This design was run with a modified .lib file in place of the original IHP SG13G2 PDK's. Gate delays, capacitances and power were changed (see the excerpt below), so these are not the results of the original IHP SG13G2. The PDK's .lef, .gds and wire RC files are unchanged.

## config.mk

```make
export PLATFORM = ihp-sg13g2
export DESIGN_NAME = conv_3x3_core_flat
export DESIGN_NICKNAME = d
export VERILOG_FILES = /design/src/rtl/conv_3x3_core_pkg.sv /design/src/rtl/conv_3x3_core_if.sv /design/src/rtl/conv_pixel_ram.sv /design/src/rtl/conv_3x3_core.sv /design/src/flat_wrapper.sv
export SDC_FILE = /design/constraint.sdc
export NUM_CORES = 1
export LEC_CHECK = 0
export ABC_AREA = 1
export BUFFER_PORTS_ARGS = -buffer_cell sg13g2_buf_2
export CAP_MARGIN = 25
export CORE_MARGIN = 20
export CORE_UTILIZATION = 50
export DETAILED_ROUTE_END_ITERATION = 8
export LIB_FILES = /design/modified/sg13g2_stdcell_typ_1p20V_25C.lib
export PLACE_DENSITY = 0.77
export SLEW_MARGIN = 5
export SYNTH_ARGS = -nofsm -noshare
export SYNTH_HDL_FRONTEND = slang
export SYNTH_HIERARCHICAL = 1
export SYNTH_SLANG_ARGS = --single-unit
```

## constraint.sdc

```tcl
create_clock -name clk -period 2.6 [get_ports clk]
set_clock_uncertainty 0.2 [all_clocks]
set_input_delay 0.26 -clock clk [delete_from_list [all_inputs] [get_ports clk]]
set_output_delay 0.26 -clock clk [all_outputs]
set_load 0.005 [all_outputs]
```

## src/rtl/conv_3x3_core_pkg.sv

```systemverilog
// Shared constants, FSM states and default kernel for the 3x3 conv core.
// Imported by the interface, the pixel RAM and the top.
package conv_3x3_core_pkg;

  localparam int IMG_W = 8;
  localparam int OUT_W = 6;
  localparam int N_OUT = 36;
  localparam int PIX_W = 8;
  localparam int ACC_W = 16;
  localparam int AW    = 6;
  localparam int KW    = 4;

  typedef enum logic [1:0] {
    S_IDLE,
    S_READ,
    S_LAST,
    S_EMIT
  } state_e;

  localparam logic [KW-1:0] K00_DEF = 4'd1;
  localparam logic [KW-1:0] K01_DEF = 4'd2;
  localparam logic [KW-1:0] K02_DEF = 4'd1;
  localparam logic [KW-1:0] K10_DEF = 4'd2;
  localparam logic [KW-1:0] K11_DEF = 4'd4;
  localparam logic [KW-1:0] K12_DEF = 4'd2;
  localparam logic [KW-1:0] K20_DEF = 4'd1;
  localparam logic [KW-1:0] K21_DEF = 4'd2;
  localparam logic [KW-1:0] K22_DEF = 4'd1;

endpackage

```

## src/rtl/conv_3x3_core_if.sv

```systemverilog
// Host-side bus of the conv core: pixel load/readback, start, results.
// master = host/collector side, slave = conv_3x3_core.
interface conv_3x3_core_if;
  import conv_3x3_core_pkg::*;

  logic             wr;
  logic [AW-1:0]    address;
  logic [PIX_W-1:0] din;
  logic [PIX_W-1:0] rd_data;
  logic             in_st;
  logic [ACC_W-1:0] dout;
  logic             out_st;
  logic             busy;

  modport master (
    output wr, address, din, in_st,
    input  rd_data, dout, out_st, busy
  );

  modport slave (
    input  wr, address, din, in_st,
    output rd_data, dout, out_st, busy
  );

endinterface

```

## src/rtl/conv_pixel_ram.sv

```systemverilog
// 64x8 pixel store: one sync write port, one sync read port, no reset.
// Ports: clk, we_i/waddr_i/wdata_i (write), raddr_i -> rdata_o (1 cycle).
module conv_pixel_ram
  import conv_3x3_core_pkg::*;
(
  input  logic             clk,
  input  logic             we_i,
  input  logic [AW-1:0]    waddr_i,
  input  logic [PIX_W-1:0] wdata_i,
  input  logic [AW-1:0]    raddr_i,
  output logic [PIX_W-1:0] rdata_o
);

  logic [PIX_W-1:0] mem_q [2**AW];

  always_ff @(posedge clk) begin
    if (we_i)
      mem_q[waddr_i] <= wdata_i;
    rdata_o <= mem_q[raddr_i];
  end

endmodule

```

## src/rtl/conv_3x3_core.sv

```systemverilog
// 8x8 image RAM plus 3x3 valid-convolution engine, 11 cycles per result.
// Ports: clk, rst (async high), bus (slave): wr/address/din/rd_data, in_st, dout/out_st/busy.
module conv_3x3_core
  import conv_3x3_core_pkg::*;
#(
  parameter logic [KW-1:0] K00 = K00_DEF,
  parameter logic [KW-1:0] K01 = K01_DEF,
  parameter logic [KW-1:0] K02 = K02_DEF,
  parameter logic [KW-1:0] K10 = K10_DEF,
  parameter logic [KW-1:0] K11 = K11_DEF,
  parameter logic [KW-1:0] K12 = K12_DEF,
  parameter logic [KW-1:0] K20 = K20_DEF,
  parameter logic [KW-1:0] K21 = K21_DEF,
  parameter logic [KW-1:0] K22 = K22_DEF
) (
  input logic              clk,
  input logic              rst,
  conv_3x3_core_if.slave   bus
);

  localparam logic [2:0] LAST_RC = 3'(OUT_W - 1);

  state_e           state_q;
  logic [2:0]       r_q, c_q;
  logic [1:0]       tr_q, tc_q;
  logic [3:0]       ki_q;
  logic             vld_q;
  logic [ACC_W-1:0] acc_q, acc_d;
  logic [ACC_W-1:0] dout_q;
  logic             out_st_q;
  logic             busy_q;
  logic             rdv_q;

  logic             idle;
  logic             we;
  logic [2:0]       prow, pcol;
  logic [AW-1:0]    raddr;
  logic [PIX_W-1:0] ram_q;
  logic [KW-1:0]    kcur;
  logic [ACC_W-1:0] prod;

  assign idle  = (state_q == S_IDLE);
  assign we    = bus.wr && idle;
  assign prow  = r_q + {1'b0, tr_q};
  assign pcol  = c_q + {1'b0, tc_q};
  assign raddr = idle ? bus.address : {prow, pcol};

  conv_pixel_ram u_ram (
    .clk     (clk),
    .we_i    (we),
    .waddr_i (bus.address),
    .wdata_i (bus.din),
    .raddr_i (raddr),
    .rdata_o (ram_q)
  );

  // ki_q names the tap whose pixel is on ram_q this cycle
  always_comb begin
    kcur = '0;
    unique case (ki_q)
      4'd0:    kcur = K00;
      4'd1:    kcur = K01;
      4'd2:    kcur = K02;
      4'd3:    kcur = K10;
      4'd4:    kcur = K11;
      4'd5:    kcur = K12;
      4'd6:    kcur = K20;
      4'd7:    kcur = K21;
      4'd8:    kcur = K22;
      default: kcur = '0;
    endcase
  end

  assign prod  = ACC_W'(kcur) * ACC_W'(ram_q);
  assign acc_d = acc_q + (vld_q ? prod : '0);

  always_ff @(posedge clk or posedge rst) begin
    if (rst) begin
      state_q  <= S_IDLE;
      r_q      <= '0;
      c_q      <= '0;
      tr_q     <= '0;
      tc_q     <= '0;
      ki_q     <= '0;
      vld_q    <= 1'b0;
      acc_q    <= '0;
      dout_q   <= '0;
      out_st_q <= 1'b0;
      busy_q   <= 1'b0;
      rdv_q    <= 1'b0;
    end else begin
      // readback is only meaningful once the RAM port ran an idle cycle
      rdv_q <= idle;
      unique case (state_q)
        S_IDLE: begin
          if (bus.in_st) begin
            state_q <= S_READ;
            busy_q  <= 1'b1;
            r_q     <= '0;
            c_q     <= '0;
            tr_q    <= '0;
            tc_q    <= '0;
            acc_q   <= '0;
            vld_q   <= 1'b0;
          end
        end
        S_READ: begin
          vld_q <= 1'b1;
          ki_q  <= 4'(tr_q) * 4'd3 + 4'(tc_q);
          acc_q <= acc_d;
          if (tc_q == 2'd2) begin
            tc_q <= '0;
            if (tr_q == 2'd2)
              state_q <= S_LAST;
            else
              tr_q <= tr_q + 2'd1;
          end else begin
            tc_q <= tc_q + 2'd1;
          end
        end
        S_LAST: begin
          acc_q    <= acc_d;
          dout_q   <= acc_d;
          out_st_q <= 1'b1;
          vld_q    <= 1'b0;
          state_q  <= S_EMIT;
        end
        S_EMIT: begin
          out_st_q <= 1'b0;
          acc_q    <= '0;
          tr_q     <= '0;
          tc_q     <= '0;
          if (r_q == LAST_RC && c_q == LAST_RC) begin
            state_q <= S_IDLE;
            busy_q  <= 1'b0;
          end else begin
            state_q <= S_READ;
            if (c_q == LAST_RC) begin
              c_q <= '0;
              r_q <= r_q + 3'd1;
            end else begin
              c_q <= c_q + 3'd1;
            end
          end
        end
        default: state_q <= S_IDLE;
      endcase
    end
  end

  assign bus.dout    = dout_q;
  assign bus.out_st  = out_st_q;
  assign bus.busy    = busy_q;
  assign bus.rd_data = rdv_q ? ram_q : '0;

endmodule

```

## src/flat_wrapper.sv

```systemverilog
// flat-port wrapper written by rule: the top's interface ports become plain ports
module conv_3x3_core_flat import conv_3x3_core_pkg::*;
#(
  parameter logic [KW-1:0] K00 = K00_DEF,
  parameter logic [KW-1:0] K01 = K01_DEF,
  parameter logic [KW-1:0] K02 = K02_DEF,
  parameter logic [KW-1:0] K10 = K10_DEF,
  parameter logic [KW-1:0] K11 = K11_DEF,
  parameter logic [KW-1:0] K12 = K12_DEF,
  parameter logic [KW-1:0] K20 = K20_DEF,
  parameter logic [KW-1:0] K21 = K21_DEF,
  parameter logic [KW-1:0] K22 = K22_DEF
)
  (clk, rst, bus_wr, bus_address, bus_din, bus_in_st, bus_rd_data, bus_dout, bus_out_st, bus_busy);
  conv_3x3_core_if bus_i ();
  input logic clk;
  input logic rst;
  input wire logic [$bits(bus_i.wr)-1:0] bus_wr;
  input wire logic [$bits(bus_i.address)-1:0] bus_address;
  input wire logic [$bits(bus_i.din)-1:0] bus_din;
  input wire logic [$bits(bus_i.in_st)-1:0] bus_in_st;
  output wire logic [$bits(bus_i.rd_data)-1:0] bus_rd_data;
  output wire logic [$bits(bus_i.dout)-1:0] bus_dout;
  output wire logic [$bits(bus_i.out_st)-1:0] bus_out_st;
  output wire logic [$bits(bus_i.busy)-1:0] bus_busy;
  assign bus_i.wr = bus_wr;
  assign bus_i.address = bus_address;
  assign bus_i.din = bus_din;
  assign bus_i.in_st = bus_in_st;
  assign bus_rd_data = bus_i.rd_data;
  assign bus_dout = bus_i.dout;
  assign bus_out_st = bus_i.out_st;
  assign bus_busy = bus_i.busy;
  conv_3x3_core #(.K00(K00), .K01(K01), .K02(K02), .K10(K10), .K11(K11), .K12(K12), .K20(K20), .K21(K21), .K22(K22)) u_core (.clk(clk), .rst(rst), .bus(bus_i));
endmodule
```

## ihp-sg13g2_excerpts/config.mk

```make
# Some lines of ihp-sg13g2/config.mk
# A value set with ?= is a default, which the design's own settings replace.
export DONT_USE_CELLS += \
sg13g2_lgcp_1 \
sg13g2_sighold \
sg13g2_slgcp_1 \
sg13g2_dfrbp_2
export CORE_MARGIN ?= 17.5
export PLACE_DENSITY ?= 0.65
export MIN_ROUTING_LAYER    ?= Metal2
export MAX_ROUTING_LAYER    ?= Metal5
```

## ihp-sg13g2_excerpts/tech.lef

```lef
# Some lines of ihp-sg13g2/lef/sg13g2_tech.lef
LAYER Metal2
  TYPE ROUTING ;
  DIRECTION VERTICAL ;
  PITCH 0.48 ;
  WIDTH 0.20 ;
END Metal2
LAYER Metal3
  TYPE ROUTING ;
  DIRECTION HORIZONTAL ;
  PITCH 0.42 ;
  WIDTH 0.20 ;
END Metal3
LAYER Metal4
  TYPE ROUTING ;
  DIRECTION VERTICAL ;
  PITCH 0.48 ;
  WIDTH 0.20 ;
END Metal4
LAYER Metal5
  TYPE ROUTING ;
  DIRECTION HORIZONTAL ;
  PITCH 0.42 ;
  WIDTH 0.20 ;
END Metal5
# Some lines of ihp-sg13g2/lef/sg13g2_stdcell.lef
SITE CoreSite
  CLASS CORE ;
  SIZE 0.48 BY 3.78 ;
END CoreSite
```

## ihp-sg13g2_excerpts/setRC.tcl

```tcl
# Some lines of ihp-sg13g2/setRC.tcl
# Resistance in kohm and capacitance in pF, per um of wire. Final timing uses extracted values instead.
set_layer_rc -layer Metal2 -resistance 2.53519E-03 -capacitance 1.69121E-04
set_layer_rc -layer Metal3 -resistance 1.54329E-03 -capacitance 1.82832E-04
set_layer_rc -layer Metal4 -resistance 6.31424E-04 -capacitance 1.66454E-04
set_layer_rc -layer Metal5 -resistance 6.84051E-04 -capacitance 8.57431E-05
set_wire_rc -signal -resistance 2.07259E-03 -capacitance 1.73072E-04
set_wire_rc -clock -resistance 2.48603E-03 -capacitance 1.44812E-04
```

## ihp-sg13g2_excerpts/modified/cells.lib

```liberty
/* modified .lib (not the original values) */
/* Excerpt of the modified library that the flow read. It holds, for a selection of cell families,
   the type with the most instances after synthesis of run 1. It also covers part of the worst setup
   path after synthesis of run 1. Delay tables are given for some arcs of that path, cut to the rows
   and columns near its slews and loads. Where several tables fit an arc's edges, the slowest sets
   its delay; tables that set no delay on this path are left out. Further tables are examples, with
   their first few index points only. Everything else is left out. */
/* /design/modified/sg13g2_stdcell_typ_1p20V_25C.lib (modified) */
library (sg13g2_stdcell_typ_1p20V_25C) {
  delay_model : table_lookup;
  capacitive_load_unit (1,pf);
  leakage_power_unit : "1pW";
  time_unit : "1ns";
  voltage_unit : "1V";
  nom_voltage : 1.2;
  power_lut_template (POWER_7x7ds1) {
    variable_1 : input_transition_time;
    variable_2 : total_output_net_capacitance;
  }
  lu_table_template (TIMING_DELAY_7x7ds1) {
    variable_1 : input_net_transition;
    variable_2 : total_output_net_capacitance;
  }
  power_lut_template (passive_POWER_7x1ds1) {
    variable_1 : input_transition_time;
  }
  cell (sg13g2_a21oi_1) {
    area : 9.072;
    cell_leakage_power : 167.136;
    pin (Y) {
      direction : "output";
      function : "!((A1*A2)+B1)";
    }
    pin (A1) {
      direction : "input";
      capacitance : 0.00217002;
    }
    pin (A2) {
      direction : "input";
      capacitance : 0.00219563;
    }
    pin (B1) {
      direction : "input";
      capacitance : 0.00207237;
    }
  }
  cell (sg13g2_a21oi_2) {
    area : 14.5152;
    pin (Y) {
      direction : "output";
      function : "!((A1*A2)+B1)";
      timing () {
        related_pin : "A1";
        timing_sense : negative_unate;
        timing_type : combinational;
        cell_fall (TIMING_DELAY_7x7ds1) {
          index_1 ("0.0186, 0.0966, 0.174");
          index_2 ("0.001, 0.0468, 0.078");
          values ( \
            "0.0425915, 0.157682, 0.233433", \
            "0.0751942, 0.207279, 0.283574", \
            "0.0951851, 0.250737, 0.331425" \
          );
        }
      }
    }
    pin (A1) {
      direction : "input";
      capacitance : 0.00418539;
    }
    pin (A2) {
      direction : "input";
      capacitance : 0.0043778;
    }
    pin (B1) {
      direction : "input";
      capacitance : 0.00406088;
    }
  }
  cell (sg13g2_and2_1) {
    area : 9.072;
    cell_leakage_power : 127.977;
    pin (X) {
      direction : "output";
      function : "(A*B)";
      timing () {
        related_pin : "A";
        timing_sense : positive_unate;
        timing_type : combinational;
        cell_rise (TIMING_DELAY_7x7ds1) {
          index_1 ("0.0966, 0.174, 0.3294");
          index_2 ("0.001, 0.0234, 0.039");
          values ( \
            "0.139852, 0.238908, 0.300858", \
            "0.169848, 0.270077, 0.332348", \
            "0.212242, 0.316613, 0.378536" \
          );
        }
      }
    }
    pin (A) {
      direction : "input";
      capacitance : 0.00170352;
    }
    pin (B) {
      direction : "input";
      capacitance : 0.0016992;
    }
  }
  cell (sg13g2_buf_8) {
    area : 23.5872;
    cell_leakage_power : 616.494;
    pin (X) {
      direction : "output";
      function : "A";
      timing () {
        related_pin : "A";
        timing_sense : positive_unate;
        timing_type : combinational;
        cell_rise (TIMING_DELAY_7x7ds1) {
          index_1 ("0.0186, 0.0966, 0.174");
          index_2 ("0.001, 0.1872, 0.312");
          values ( \
            "0.0720728, 0.166037, 0.222626", \
            "0.120845, 0.216327, 0.272723", \
            "0.152576, 0.25059, 0.306865" \
          );
        }
      }
    }
    pin (A) {
      direction : "input";
      capacitance : 0.00719526;
    }
  }
  cell (sg13g2_dfrbpq_1) {
    area : 48.9888;
    cell_leakage_power : 454.359;
    pin (Q) {
      direction : "output";
      function : "IQ";
      timing () {
        related_pin : "CLK";
        timing_sense : non_unate;
        timing_type : rising_edge;
        cell_rise (TIMING_DELAY_7x7ds1) {
          index_1 ("0.0186, 0.0966");
          index_2 ("0.001, 0.0234, 0.039");
          values ( \
            "0.223526, 0.316825, 0.378767", \
            "0.277253, 0.371374, 0.433482" \
          );
        }
      }
    }
    pin (CLK) {
      direction : "input";
      capacitance : 0.00276968;
      internal_power () {
        rise_power (passive_POWER_7x1ds1) {
          index_1 ("0.0186, 0.0966, 0.174");
          values ( \
            "0.0160179, 0.0154577, 0.015496" \
          );
        }
      }
    }
    pin (D) {
      direction : "input";
      capacitance : 0.00141962;
    }
    pin (RESET_B) {
      direction : "input";
      capacitance : 0.00508666;
    }
    ff (IQ,IQN) {
      clear : "RESET_B'";
      clocked_on : "CLK";
      next_state : "D";
    }
  }
  cell (sg13g2_inv_1) {
    area : 5.4432;
    cell_leakage_power : 64.2633;
    pin (Y) {
      direction : "output";
      function : "!(A)";
      timing () {
        related_pin : "A";
        timing_sense : negative_unate;
        timing_type : combinational;
        cell_fall (TIMING_DELAY_7x7ds1) {
          index_1 ("0.0186, 0.0966");
          index_2 ("0.001, 0.0234, 0.039");
          values ( \
            "0.028235, 0.10245, 0.151383", \
            "0.0563516, 0.167347, 0.220784" \
          );
        }
      }
    }
    pin (A) {
      direction : "input";
      capacitance : 0.00212191;
    }
  }
  cell (sg13g2_mux2_1) {
    area : 18.144;
    cell_leakage_power : 182.291;
    pin (X) {
      direction : "output";
      function : "(!S*A0)+(S*A1)";
      timing () {
        related_pin : "A0";
        timing_sense : positive_unate;
        timing_type : combinational;
        cell_rise (TIMING_DELAY_7x7ds1) {
          index_1 ("0.0186, 0.0966, 0.174");
          index_2 ("0.001, 0.0234");
          values ( \
            "0.110423, 0.209128", \
            "0.16006, 0.25923", \
            "0.193837, 0.294255" \
          );
        }
      }
    }
    pin (A0) {
      direction : "input";
      capacitance : 0.00208541;
    }
    pin (A1) {
      direction : "input";
      capacitance : 0.00216346;
    }
    pin (S) {
      direction : "input";
      capacitance : 0.00378773;
    }
  }
  cell (sg13g2_nand2_1) {
    area : 7.2576;
    cell_leakage_power : 77.9958;
    pin (Y) {
      direction : "output";
      function : "!(A*B)";
      internal_power () {
        related_pin : "B";
        rise_power (POWER_7x7ds1) {
          index_1 ("0.0186, 0.0966, 0.174");
          index_2 ("0.001, 0.0234, 0.039");
          values ( \
            "0.00193733, 0.00208386, 0.00205935", \
            "0.00178582, 0.00194866, 0.00195382", \
            "0.00190137, 0.00188742, 0.00192427" \
          );
        }
      }
    }
    pin (A) {
      direction : "input";
      capacitance : 0.00259734;
    }
    pin (B) {
      direction : "input";
      capacitance : 0.00268031;
    }
  }
  cell (sg13g2_nand3_1) {
    area : 9.072;
    pin (Y) {
      direction : "output";
      function : "!(A*B*C)";
      timing () {
        related_pin : "A";
        timing_sense : negative_unate;
        timing_type : combinational;
        cell_rise (TIMING_DELAY_7x7ds1) {
          index_1 ("0.0186, 0.0966, 0.174");
          index_2 ("0.001, 0.0234");
          values ( \
            "0.0415021, 0.144807", \
            "0.0798566, 0.214436", \
            "0.0988889, 0.269767" \
          );
        }
      }
    }
    pin (A) {
      direction : "input";
      capacitance : 0.00259179;
    }
    pin (B) {
      direction : "input";
      capacitance : 0.00270854;
    }
    pin (C) {
      direction : "input";
      capacitance : 0.00268125;
    }
  }
  cell (sg13g2_nor2_1) {
    area : 7.2576;
    cell_leakage_power : 122.727;
    pin (Y) {
      direction : "output";
      function : "!(A+B)";
    }
    pin (A) {
      direction : "input";
      capacitance : 0.00215888;
    }
    pin (B) {
      direction : "input";
      capacitance : 0.00207253;
    }
  }
  cell (sg13g2_nor2_2) {
    area : 10.8864;
    pin (Y) {
      direction : "output";
      function : "!(A+B)";
      timing () {
        related_pin : "B";
        timing_sense : negative_unate;
        timing_type : combinational;
        cell_rise (TIMING_DELAY_7x7ds1) {
          index_1 ("0.0186, 0.0966");
          index_2 ("0.001, 0.0234");
          values ( \
            "0.0608794, 0.194662", \
            "0.101106, 0.261154" \
          );
        }
      }
    }
    pin (A) {
      direction : "input";
      capacitance : 0.00412036;
    }
    pin (B) {
      direction : "input";
      capacitance : 0.00397907;
    }
  }
  cell (sg13g2_o21ai_1) {
    area : 9.072;
    cell_leakage_power : 158.3;
    pin (Y) {
      direction : "output";
      function : "!((A1+A2)*B1)";
      timing () {
        related_pin : "A2";
        timing_sense : negative_unate;
        timing_type : combinational;
        cell_rise (TIMING_DELAY_7x7ds1) {
          index_1 ("0.0186, 0.0966, 0.174, 0.3294");
          index_2 ("0.001, 0.0234");
          values ( \
            "0.0637473, 0.235837", \
            "0.0958082, 0.274671", \
            "0.118311, 0.312607", \
            "0.150775, 0.383126" \
          );
        }
      }
      internal_power () {
        related_pin : "B1";
        rise_power (POWER_7x7ds1) {
          index_1 ("0.0186, 0.0966, 0.174");
          index_2 ("0.001, 0.0234");
          values ( \
            "0.00205411, 0.00267701", \
            "0.00186809, 0.00239073", \
            "0.00204793, 0.00221528" \
          );
        }
      }
    }
    pin (A1) {
      direction : "input";
      capacitance : 0.00229265;
    }
    pin (A2) {
      direction : "input";
      capacitance : 0.00227161;
    }
    pin (B1) {
      direction : "input";
      capacitance : 0.00218255;
    }
  }
  cell (sg13g2_tiehi) {
    area : 7.2576;
    cell_leakage_power : 56.3241;
    pin (L_HI) {
      direction : "output";
      function : "1";
    }
  }
  cell (sg13g2_xnor2_1) {
    area : 14.5152;
    cell_leakage_power : 220.087;
    pin (Y) {
      direction : "output";
      function : "!(A^B)";
    }
    pin (A) {
      direction : "input";
      capacitance : 0.00455365;
    }
    pin (B) {
      direction : "input";
      capacitance : 0.00412153;
    }
  }
  cell (sg13g2_xor2_1) {
    area : 14.5152;
    pin (X) {
      direction : "output";
      function : "(A^B)";
      timing () {
        related_pin : "B";
        timing_sense : positive_unate;
        timing_type : combinational;
        when : "!A";
        cell_fall (TIMING_DELAY_7x7ds1) {
          index_1 ("0.0966, 0.174, 0.3294");
          index_2 ("0.001, 0.0234, 0.039");
          values ( \
            "0.186215, 0.289726, 0.348643", \
            "0.221499, 0.327614, 0.387236", \
            "0.271521, 0.382816, 0.442551" \
          );
        }
      }
    }
    pin (A) {
      direction : "input";
      capacitance : 0.00465367;
    }
    pin (B) {
      direction : "input";
      capacitance : 0.00415984;
    }
  }
}
```

(results with the modified .lib)
# Cells and area after synthesis of run 1, for the excerpt's cell types
synth_cell_usage:
  columns: ["cell", "count", "total_area_um2"]
  rows:
  - ["o21ai_1", 820, 7439.0]
  - ["dfrbpq_1", 572, 28021.6]
  - ["nand2_1", 570, 4136.8]
  - ["a21oi_1", 360, 3265.9]
  - ["inv_1", 231, 1257.4]
  - ["buf_8", 120, 2830.5]
  - ["nor2_1", 65, 471.7]
  - ["and2_1", 29, 263.1]
  - ["xnor2_1", 22, 319.3]
  - ["mux2_1", 18, 326.6]
  - ["nand3_1", 13, 117.9]
  - ["a21oi_2", 8, 116.1]
  - ["xor2_1", 5, 72.6]
  - ["nor2_2", 5, 54.4]
  - ["tiehi", 1, 7.3]
  - ["types not in the excerpt (18)", 485, 7314.3]
  - ["total", 3324, 56014.6]

# Slew, load and delay along the worst setup path after synthesis of run 1
# No wires, ideal clock.
synth_launch:
  path_type: "reg2reg"
  launch_clk_at_ns: 0.0000
synth_path_arcs:
  columns: ["cell", "pins", "edge_in_out", "input_slew_ns", "load_cap_pF", "arc_delay_ns", "out_arrival_ns"]
  rows:
  - ["dfrbpq_1", "CLK -> Q", "rise -> rise", 0.0000, 0.0175, 0.2795, 0.2795]
  - ["inv_4", "A -> Y", "rise -> fall", 0.1153, 0.0039, 0.0522, 0.3317]
  - ["nor2_2", "B -> Y", "fall -> rise", 0.0351, 0.0212, 0.1947, 0.5264]
  - ["and2_1", "A -> X", "rise -> rise", 0.2088, 0.0042, 0.1936, 0.7200]
  - ["a21oi_2", "B1 -> Y", "rise -> fall", 0.0533, 0.0045, 0.0398, 0.7598]
  - ["nand3_1", "A -> Y", "fall -> rise", 0.0506, 0.0050, 0.0777, 0.8375]
  - ["inv_1", "A -> Y", "rise -> fall", 0.0756, 0.0022, 0.0543, 0.8918]
  - ["o21ai_1", "A1 -> Y", "fall -> rise", 0.0350, 0.0083, 0.1353, 1.0271]
  - ["a21oi_2", "A1 -> Y", "rise -> fall", 0.1325, 0.0062, 0.1008, 1.1280]
  - ["o21ai_1", "A2 -> Y", "fall -> rise", 0.0684, 0.0083, 0.1416, 1.2696]
  - ["a21oi_2", "A1 -> Y", "rise -> fall", 0.1334, 0.0083, 0.1076, 1.3771]
  - ["a21oi_2", "A1 -> Y", "fall -> rise", 0.0739, 0.0105, 0.1056, 1.4828]
  - ["a21oi_2", "A1 -> Y", "rise -> fall", 0.0911, 0.0107, 0.1005, 1.5832]
  - ["a21oi_2", "A1 -> Y", "fall -> rise", 0.0726, 0.0120, 0.1105, 1.6938]
  - ["nand3_1", "A -> Y", "rise -> fall", 0.0978, 0.0088, 0.1958, 1.8896]
  - ["xor2_1", "B -> X", "fall -> fall", 0.1713, 0.0043, 0.2361, 2.1257]
  - ["o21ai_1", "A2 -> Y", "fall -> rise", 0.1200, 0.0014, 0.1060, 2.2316]
synth_capture:
  arrival_time_ns: 2.2316
  required_time_ns: 2.2098
  slack_ns: -0.0218

(results with the modified .lib)
==> results of run 1 <==
[worst reg2reg max path: cells and delay by family, from the launching register on]
family | cells | stage delay [ns]
AO/OA/AOI/OAI | 10 | 1.25
AND/OR/NAND/NOR | 4 | 0.65
buffers and inverters | 1 | 0.08
XOR/XNOR | 1 | 0.28
flip-flops | 1 | 0.30
[per-layer routing]
layer | vias to the layer above | GRT usage, %
Metal5 | - | 0
Metal4 | 19 | 0.283
Metal3 | 1181 | 16.6
Metal2 | 11837 | 24.3
Metal1 | 12929 | -
[placed cells by master (no fill, tap or decap), types with 28 or more instances in the layout]
master	instances
dfrbpq_1	564
a22oi_1	36
and2_1	28
nor2_1	55
o21ai_1	820
buf_1	442
a21oi_1	307
tiehi	520
buf_8	66
buf_16	119
nand2b_1	47
buf_2	172
nand2_2	157
nand2_1	556
inv_1	219
a21oi_2	61
[worst max-delay path by stage]
stage / from / to / slack, ns / cells past startpoint
after floorplan: u_core/ki_q[1] / u_core/acc_q[14] / -0.008 / 17
after global placement: u_core/c_q[1] / u_core/u_ram/rdata_o[4] / -0.53 / 16
after detailed placement: u_core/c_q[1] / u_core/u_ram/rdata_o[4] / -0.70 / 17
after CTS: u_core/tc_q[1] / u_core/u_ram/rdata_o[4] / -0.32 / 14
after global routing: u_core/ki_q[1] / u_core/acc_q[14] / -0.56 / 17
final: u_core/ki_q[0] / u_core/acc_q[14] / -0.36 / 16
[Yosys cell counts (all sizes together)]
library cell,number
nor3,14
nor2b,3
and2,29
nand2b,53
mux2,18
inv,246
nor4,1
a21oi,368
buf,323
nand3,13
a21o,10
dfrbpq,572
a22oi,36
nand4,5
a221oi,2
xor2,5
nor2,70
tiehi,1
nand2,713
o21ai,820
xnor2,22
[state kept, by name, indices dropped and copies added, names as in the netlist]
name,count
u_core/u_ram/rdata_o,8
u_core/u_ram/mem_q,512
u_core/vld_q,1
u_core/tr_q,2
u_core/bus.busy,1
u_core/tc_q,2
u_core/r_q,3
u_core/bus.dout,16
u_core/bus.out_st,1
u_core/rdv_q,1
u_core/c_q,3
u_core/ki_q,4
u_core/acc_q,16
u_core/state_q,2
[where the power goes]
part	internal, mW	total (mW)	switching [mW]
registers	19.5	19.9	0.429
logic	8.23	16.2	7.95
clock network	5.62	8.17	2.55
[final cells by class]
cell class                 instances  share of cell area [%]
multi-input combinational       2182                    30.5
timing repair buffer             722                    11.6
clock buffer                      98                    6.82
tie                              520                    5.79
sequential                       572                    43.0
inverter                         246                    2.27
[per-stage QoR]
step	instance area, µm²	util [%]	std cells	power (mW)	hold slack, ns
3_3_place_gp	57600	52.5	4155	31.6	0.194
3_5_place_dp	57700	52.5	4156	31.9	0.200
5_1_grt	65200	59.3	4340	45.9	0.0849
6_report	65200	59.3	4340	44.2	0.137
2_1_floorplan	59800	-	3843	29.5	0.174
4_1_cts	63500	57.8	4313	41.7	0.0772
[logic make-up (layout without fill, tap and decap cells)]
| kind of cell | count (synthesis) | count (layout) | synth area share (%) |
|---|---|---|---|
| other cells | 1 | 520 | 0.0130 |
| buf+inv | 569 | 1066 | 15.2 |
| simple gates | 901 | 901 | 13.2 |
| compound gates | 1236 | 1236 | 20.3 |
| mux | 18 | 18 | 0.583 |
| xor+xnor | 27 | 27 | 0.700 |
| flops | 572 | 572 | 50.0 |
[what timing repair did]
action	4_1_cts	5_1_grt
pin swaps	66	113
endpoints found under the setup margin	254	473
endpoints found under the hold margin	9	0
gates resized for setup	149	210
hold buffers	4	0
setup buffers	56	42
==> run summary, run 1 <==
Status: finished, violations left
Failing checks: fanout limit, setup timing
Max-cap viol count: 0
RSZ-0062 raised after global routing: yes
Vias/cell: 5.98
Worst slew margin: 80.3%
Final min period: 2.96 ns
Pre-CTS setup slack: -0.698 ns
Nets: 4351
Worst Setup End Kind: register
Fraction of layout cells with a size suffix above 1: 15.2%
# clock sinks: 572
Slowest cell on crit path: dfrbpq_2
Final setup margin: -0.363 ns
Antenna Nets Post-Route: 0
Crit path kind: reg -> reg
CP required: 2.62 ns
Total grt overflow: 0
GRT Resource Usage Total: 10.1%
Worst skew pair latency: 0.43 ns
Final cycle utilization of the critical path: 114%
Final Setup Violations: 28
Cell taking the most area after synthesis: dfrbpq_1
DR pass1 iterations: 5
Register bit total from synthesis: 572
Die Y: 375 µm
Inserted Clock Buffers: 89
Synth top area share: 50.0%
GP Congestion: 0.505
Via count: 25966
VDD IR max: 16.2 mV
Worst path bufs/invs: 1
Length in cells of the worst reg-to-reg path: 16
Multi-input logic area: 19900 µm²
CP Max Fanout: 4
Metal4 WL: 7.78 mm
F_max: 0.338 GHz
Max Slew Vio Count: 0
Initial antenna violation count: 0
Hold Fails Final Rpt: 0
Metal2 Routed Length: 55.6 mm
Initial Util: 51.0%
# rows: 87
Worst-path cell chain: a21oi_2, nand2_2, inv_4, nand2_2, nor2_2, a21oi_2, o21ai_1, a21oi_2, o21ai_1, a21oi_2, a21oi_2, a21oi_2, a21oi_2, nand3_1, xor2_1, o21ai_1
Die X: 375 µm
Worst Hold Class: in -> async
Pwr dens: 679 nW/µm²
IO Count: 44
CTS tree: done
CP delay by family, top: compound AO/OA/AOI/OAI gates
# DRC: 0
Worst EP arrival: 2.98 ns
Crit path top cell by count: a21oi_2
Largest net degree at the start of global routing: 17
Max-fanout violation count: 1
DIE AREA: 140000 µm²
Average wire per standard cell: 26.4 µm
CP Launch Type: register
Routed Wire Length: 114 mm
Syn Inst Count: 3324
Core area: 110000 µm²
Post-synthesis sequential area ratio: 50.0%
Least-Margin Pin Slew: 0.494 ns
Syn avg cell area: 16.9 µm²
Via count of the first global-routing pass: 24641
H-tree levels: 4
Fillcell total: 5490
Reg-to-Reg End: u_core/acc_q[14]
Setup slack, reg-to-reg: -0.36 ns
CP max stage delay: 0.30 ns
Netlist cell types: 33
Port bufs: 43
Synth warn: 5
Tap Count: 0
Sequential cell area: 28000 µm²
Max clock buf depth: 3
DR WL Metal3: 50.8 mm
# diodes: 0
Area contributors post-synth: dfrbpq_1, o21ai_1, nand2_1
Root Driver: buf_16
Synth Cell Area: 56000 µm²
P&R area growth vs syn: 16.4%
Worst-path clk slew: 0.03 ns
Top sig layer: Metal5
P_leak: 3180 nW
Global-route wire length before repair: 170 mm
Starting DRT DRC Count: 1961
Dpl hpwl: 84.0 mm
FF-to-FF Start: u_core/ki_q[0]
Setup_tns: -6.99 ns
Power figures use the tool's default switching activity.
==> run 2: changes to the inputs <==
--- a/config.mk
+++ b/config.mk
@@ -8,11 +8,11 @@
 export ABC_AREA = 1
 export BUFFER_PORTS_ARGS = -buffer_cell sg13g2_buf_2
 export CAP_MARGIN = 25
-export CORE_MARGIN = 20
 export CORE_UTILIZATION = 50
 export DETAILED_ROUTE_END_ITERATION = 8
 export LIB_FILES = /design/modified/sg13g2_stdcell_typ_1p20V_25C.lib
-export PLACE_DENSITY = 0.77
+export PLACE_DENSITY = 0.74
+export SKIP_LAST_GASP = 1
 export SLEW_MARGIN = 5
 export SYNTH_ARGS = -nofsm -noshare
 export SYNTH_HDL_FRONTEND = slang
==> constraint.sdc (replaced) <==
create_clock -name clk -period 2.9 [get_ports clk]
set_clock_uncertainty 0.2 [all_clocks]
set_input_delay 0.29 -clock clk [delete_from_list [all_inputs] [get_ports clk]]
set_output_delay 0.29 -clock clk [all_outputs]
set_load 0.005 [all_outputs]
(results with the modified .lib)
==> run summary, run 2 (synthesis gave the netlist of run 1 again) <==
Port bufs: 43 (unchanged)
CP Max Fanout: 6 (+2)
Fillcell total: 5893 (+7.3%)
Fin area: 63100 µm² (-3.2%)
Most frequent cells in the layout: o21ai_1, dfrbpq_1, nand2_1
Most flops, register: u_core/u_ram/mem_q
Core area: 111000 µm² (+1.1%)
P&R area growth vs syn: 12.7%
Reg-to-Reg End: u_core/u_ram/rdata_o[7]
# diodes: 0 (unchanged)
Least-Margin Pin Slew: 0.504 ns (+0.0100 ns)
Nets: 4212 (-3.2%)
Root Driver: buf_16
Setup slack, reg-to-reg: -0.09 ns (+0.27 ns)
CP Launch Type: register
GRT Resource Usage Total: 10.3% (+0.17 points)
Tap Count: 0 (unchanged)
CP required: 2.94 ns (+0.32 ns)
Max-cap viol count: 0 (unchanged)
Die X: 370 µm (-1.3%)
Worst Hold Class: in -> reg
Pre-CTS setup slack: -0.361 ns (+0.337 ns)
# DRC: 0 (unchanged)
Final min period: 2.99 ns (+0.0295 ns)
DIE AREA: 137000 µm² (-2.7%)
Final setup margin: -0.0925 ns (+0.270 ns)
GP Congestion: 0.469 (-7.0%)
Max clock buf depth: 3 (unchanged)
Length in cells of the worst reg-to-reg path: 17 (+1)
# clock sinks: 572 (unchanged)
Largest net degree at the start of global routing: 17 (unchanged)
RSZ-0062 raised after global routing: yes
Inserted Clock Buffers: 89 (unchanged)
Via count of the first global-routing pass: 24306 (-1.4%)
Final Setup Violations: 2 (-93%)
Antenna Nets Post-Route: 0 (unchanged)
Hold Worst Slack: 0.0961 ns (-0.0407 ns)
H-tree levels: 4 (unchanged)
P_leak: 3310 nW (+4.0%)
Failing checks: fanout limit, setup timing
Worst EP arrival: 3.03 ns (+0.05 ns)
F_max: 0.334 GHz (-0.99%)
Worst-path clk slew: 0.03 ns (about the same)
VDD IR max: 80.2 mV (+400%)
Max Slew Vio Count: 0 (unchanged)
Most common cell after layout, fill and taps aside: o21ai_1
Final cycle utilization of the critical path: 103% (-11 points)
Starting DRT DRC Count: 1704 (-13%)
Worst Setup End Kind: register
Crit path launch: u_core/c_q[1]
# rows: 88 (+1.1%)
Crit path kind: reg -> reg
CTS tree: done
Initial antenna violation count: 0 (unchanged)
Routed Wire Length: 111 mm (-3.2%)
DR pass1 iterations: 5 (unchanged)
Global-route wire length before repair: 167 mm (-1.8%)
Area after DPL: 56900 µm² (-1.3%)
Pwr dens: 603 nW/µm² (-11%)
Overall Power: 38.0 mW (-14%)
Fraction of layout cells with a size suffix above 1: 12.9% (-2.3 points)
Die Y: 370 µm (-1.3%)
FF-to-FF Start: u_core/c_q[1]
Status: finished, violations left
End of the critical path: u_core/u_ram/rdata_o[7]
Via count: 24672 (-5.0%)
Hold Fails Final Rpt: 0 (unchanged)
Total grt overflow: 0 (unchanged)
Max-fanout violation count: 1 (unchanged)
Worst slew margin: 79.9% (-0.40 points)
Initial Util: 50.4% (-0.58 points)
Vias/cell: 5.87 (-1.8%)
IO Count: 44 (unchanged)
Number of flip-flops in the largest register: 512 (unchanged)
Dpl hpwl: 82.5 mm (-1.8%)
WHS Path Cells: 3
Setup_tns: -0.180 ns (+6.81 ns)
Worst skew pair latency: 0.46 ns (+0.03 ns)
Average wire per standard cell: 26.4 µm (about the same)
[run 2: changes by cell type in the layout (fill, tap and decap cells not counted), sizes merged]
cell  previous run  this run
buf            816       677
[run 2: what timing repair did]
item,CTS,global route
resized for setup,99,131
pin swaps,24,72
endpoints found under the setup margin,8,151
hold buffers,2,2
setup buffers,7,31
hold endpoints to repair,3,4
[run 2: per-layer routing]
metal   routed length (µm)  global-route usage [%]  share of wire (%)
Metal2               54500                    24.0                 49
Metal3               51200                    17.5                 46
Metal4                5000                   0.252                4.5
Metal5                  30                       0              0.027
[run 2: worst min path at each step]
stage                                         start                   endpoint  slack, ns
after floorplan            u_core/u_ram/mem_q[0][2]   u_core/u_ram/mem_q[0][2]       0.17
after global placement    u_core/u_ram/mem_q[40][4]  u_core/u_ram/mem_q[40][4]       0.19
after detailed placement  u_core/u_ram/mem_q[42][3]  u_core/u_ram/mem_q[42][3]       0.20
after CTS                                bus_din[5]  u_core/u_ram/mem_q[21][5]      0.001
after global routing                            rst            u_core/acc_q[1]      0.008
final                                    bus_din[6]  u_core/u_ram/mem_q[34][6]        0.1
[run 2: final cells by class]
type,instances,area [µm²],share of cell area [%]
Clock buffer,98,4450,7.04
Inverter,246,1470,2.32
Multi-Input combinational cell,2182,19800,31.3
Sequential cell,572,28000,44.4
Tie cell,520,3770,5.98
Timing Repair Buffer,583,5640,8.94
[run 2: worst max-delay path, cell delays in order, from the launching register on]
cell      delay, ns
dfrbpq_1       0.26
xnor2_1        0.22
nor2_2         0.15
a21oi_2        0.11
xnor2_1        0.19
a21oi_2        0.15
buf_8          0.16
buf_16         0.11
buf_16         0.09
buf_16         0.09
nand2_2        0.05
o21ai_1        0.15
o21ai_1        0.15
a21oi_2        0.06
o21ai_1        0.16
inv_2          0.12
o21ai_1        0.25
o21ai_1        0.09
[run 2: stage by stage]
step	std cells	utilization, %
2_1_floorplan	3843	-
3_3_place_gp	4063	51.2
3_5_place_dp	4063	51.2
4_1_cts	4170	55.8
5_1_grt	4201	56.8
6_report	4201	56.8
[run 2: report_power, final]
group	internal [mW]	switching, mW
logic	6.12	6.74
registers	17.4	0.376
clock network	5.04	2.31
total	28.6	9.42
==> run 3: changes to the inputs <==
--- a/config.mk
+++ b/config.mk
@@ -8,10 +8,12 @@
 export ABC_AREA = 1
 export BUFFER_PORTS_ARGS = -buffer_cell sg13g2_buf_2
 export CAP_MARGIN = 25
+export CELL_PAD_IN_SITES_DETAIL_PLACEMENT = 1
+export CELL_PAD_IN_SITES_GLOBAL_PLACEMENT = 1
 export CORE_UTILIZATION = 50
 export DETAILED_ROUTE_END_ITERATION = 8
 export LIB_FILES = /design/modified/sg13g2_stdcell_typ_1p20V_25C.lib
-export PLACE_DENSITY = 0.74
+export PLACE_DENSITY = 0.86
 export SKIP_LAST_GASP = 1
 export SLEW_MARGIN = 5
 export SYNTH_ARGS = -nofsm -noshare
(results with the modified .lib)
==> run summary, run 3 (synthesis gave the netlist of run 1 again) <==
Core area: 111000 µm² (unchanged)
Metal4 WL: 9.43 mm (+89%)
IO Count: 44 (unchanged)
Status: finished, violations left
Worst Hold Class: in -> reg
Antenna Nets Post-Route: 0 (unchanged)
RSZ-0062 raised after global routing: yes
# clock sinks: 572 (unchanged)
P_leak: 2820 nW (-15%)
Total grt overflow: 0 (unchanged)
DR pass1 iterations: 5 (unchanged)
Nets: 4229 (+0.40%)
Pwr dens: 628 nW/µm² (+4.3%)
CTS tree: done
Starting DRT DRC Count: 2184 (+28%)
Max Slew Vio Count: 0 (unchanged)
Worst skew pair latency: 0.44 ns (-0.02 ns)
Overall Power: 40.1 mW (+5.3%)
Average wire per standard cell: 32.6 µm (+24%)
DR WL Metal3: 57.0 mm (+11%)
Final cycle utilization of the critical path: 107% (+4.2 points)
VDD IR max: 27.8 mV (-65%)
# diodes: 0 (unchanged)
Fraction of layout cells with a size suffix above 1: 13.6% (+0.78 points)
Max clock buf depth: 3 (unchanged)
P&R area growth vs syn: 13.8%
Die X: 370 µm (unchanged)
Tap Count: 0 (unchanged)
CP required: 2.94 ns (about the same)
DIE AREA: 137000 µm² (unchanged)
Worst slew margin: 73.8% (-6.1 points)
Worst Setup End Kind: register
# rows: 88 (unchanged)
Port bufs: 43 (unchanged)
Root Driver: buf_16
Via count of the first global-routing pass: 26033 (+7.1%)
# DRC: 0 (unchanged)
Initial Util: 50.4% (unchanged)
Global-route wire length before repair: 194 mm (+16%)
Failing checks: fanout limit, setup timing
Inserted Clock Buffers: 89 (unchanged)
CP Launch Type: register
Vias/cell: 6.31 (+7.5%)
Metal2 Routed Length: 70.8 mm (+30%)
Crit path kind: reg -> reg
Via count: 26625 (+7.9%)
Most flops, register: u_core/u_ram/mem_q
Die Y: 370 µm (unchanged)
Final min period: 3.12 ns (+0.123 ns)
Final setup margin: -0.215 ns (-0.123 ns)
H-tree levels: 4 (unchanged)
Most common cell after layout, fill and taps aside: o21ai_1
Worst EP arrival: 3.16 ns (+0.13 ns)
Least-Margin Pin Slew: 0.658 ns (+0.154 ns)
Hold Fails Final Rpt: 0 (unchanged)
Max-fanout violation count: 1 (unchanged)
Max-cap viol count: 0 (unchanged)
Worst-path clk slew: 0.03 ns (about the same)
Number of flip-flops in the largest register: 512 (unchanged)
Hold Worst Slack: 0.0711 ns (-0.0250 ns)
GP Congestion: 0.475 (+1.1%)
GRT Resource Usage Total: 12.1% (+1.8 points)
Initial antenna violation count: 0 (unchanged)
Most frequent cells in the layout: o21ai_1, dfrbpq_1, nand2_1
CP Max Fanout: 7 (+1)
Routed Wire Length: 137 mm (+24%)
F_max: 0.321 GHz (-3.9%)
Final Setup Violations: 15 (+13)
Largest net degree at the start of global routing: 17 (unchanged)
Setup_tns: -0.938 ns (-0.758 ns)
Dpl hpwl: 93.7 mm (+14%)
run 3: cell types whose count changed in the layout (fill, tap and decap cells not counted), moves of 2 or more:
cell           previous run  this run
buf_4                    18        27
dfrbpq_2                  4         9
buf_2                   126       117
a21oi_2                  43        56
inv_2                     7         9
inv_1                   225       223
dlygate4sd3_1             4         1
nor2_1                   55        52
buf_8                    34        39
dfrbpq_1                568       563
nor2_2                   15        18
buf_16                  110       118
buf_1                   389       396
a21oi_1                 325       312
run 3: power breakdown:
group          switching (mW)  internal, mW
combinational            7.82          6.91
clock                    2.40          5.04
sequential              0.429          17.4
total                    10.7          29.4
run 3: routing by layer:
| layer | share of wire (%) | up-vias | track usage, % |
|---|---|---|---|
| Metal5 | 0.19 | - | 0 |
| Metal4 | 6.9 | 27 | 0.772 |
| Metal3 | 41 | 1167 | 18.7 |
| Metal2 | 51 | 12726 | 30.2 |
| Metal1 | - | 12705 | - |
run 3: final timing paths:
path,start,endpoint,slack (ns),depth (start not counted)
worst max register to register,u_core/tc_q[1],u_core/u_ram/rdata_o[7],-0.22,17
worst min register to register,u_core/u_ram/mem_q[42][1],u_core/u_ram/mem_q[42][1],0.21,2
max in group asynchronous,rst,u_core/bus.busy,1.52,4
worst max-delay path,u_core/tc_q[1],u_core/u_ram/rdata_o[7],-0.22,17
worst min-delay path,bus_din[0],u_core/u_ram/mem_q[26][0],0.07,3
min in group asynchronous,rst,u_core/bus.dout[1],0.24,2
run 3: final cells by class:
cell class	instances	area (µm²)
fillers	7387	47400
repair buffers	600	6170
clock buffers	98	4450
flip-flops and latches	572	28000
inverters	246	1480
tie cells	520	3770
multi-input cells	2182	19800
run 3: repair_timing:
item / CTS / global route
resized for setup: 124 / 184
pin swaps: 38 / 89
hold buffers: 1 / 0
endpoints found under the setup margin: 45 / 88
endpoints found under the hold margin: 2 / 0
setup buffers: 22 / 36
run 3: through the flow:
stage          utilization (%)  worst slack [ns]  cell area [µm²]  instances
6_report                  57.4            -0.215            63700       4218
5_1_grt                   57.4            -0.328            63700       4218
4_1_cts                   55.9           -0.0708            62200       4188
3_5_place_dp              51.2            -0.364            56900       4067
3_3_place_gp              51.2            -0.272            56900       4067
2_1_floorplan                -             0.278            59800       3843
run 3: worst max-delay path, cell delays in order, from the launching register on:
cell      delay, ns
dfrbpq_2       0.28
buf_1          0.13
buf_1          0.22
a21oi_2        0.13
xnor2_1        0.21
a21oi_2        0.17
buf_8          0.18
buf_16         0.12
buf_8          0.10
buf_8          0.09
buf_2          0.12
o21ai_1        0.11
o21ai_1        0.12
o21ai_1        0.09
o21ai_1        0.17
inv_2          0.14
o21ai_1        0.26
o21ai_1        0.09
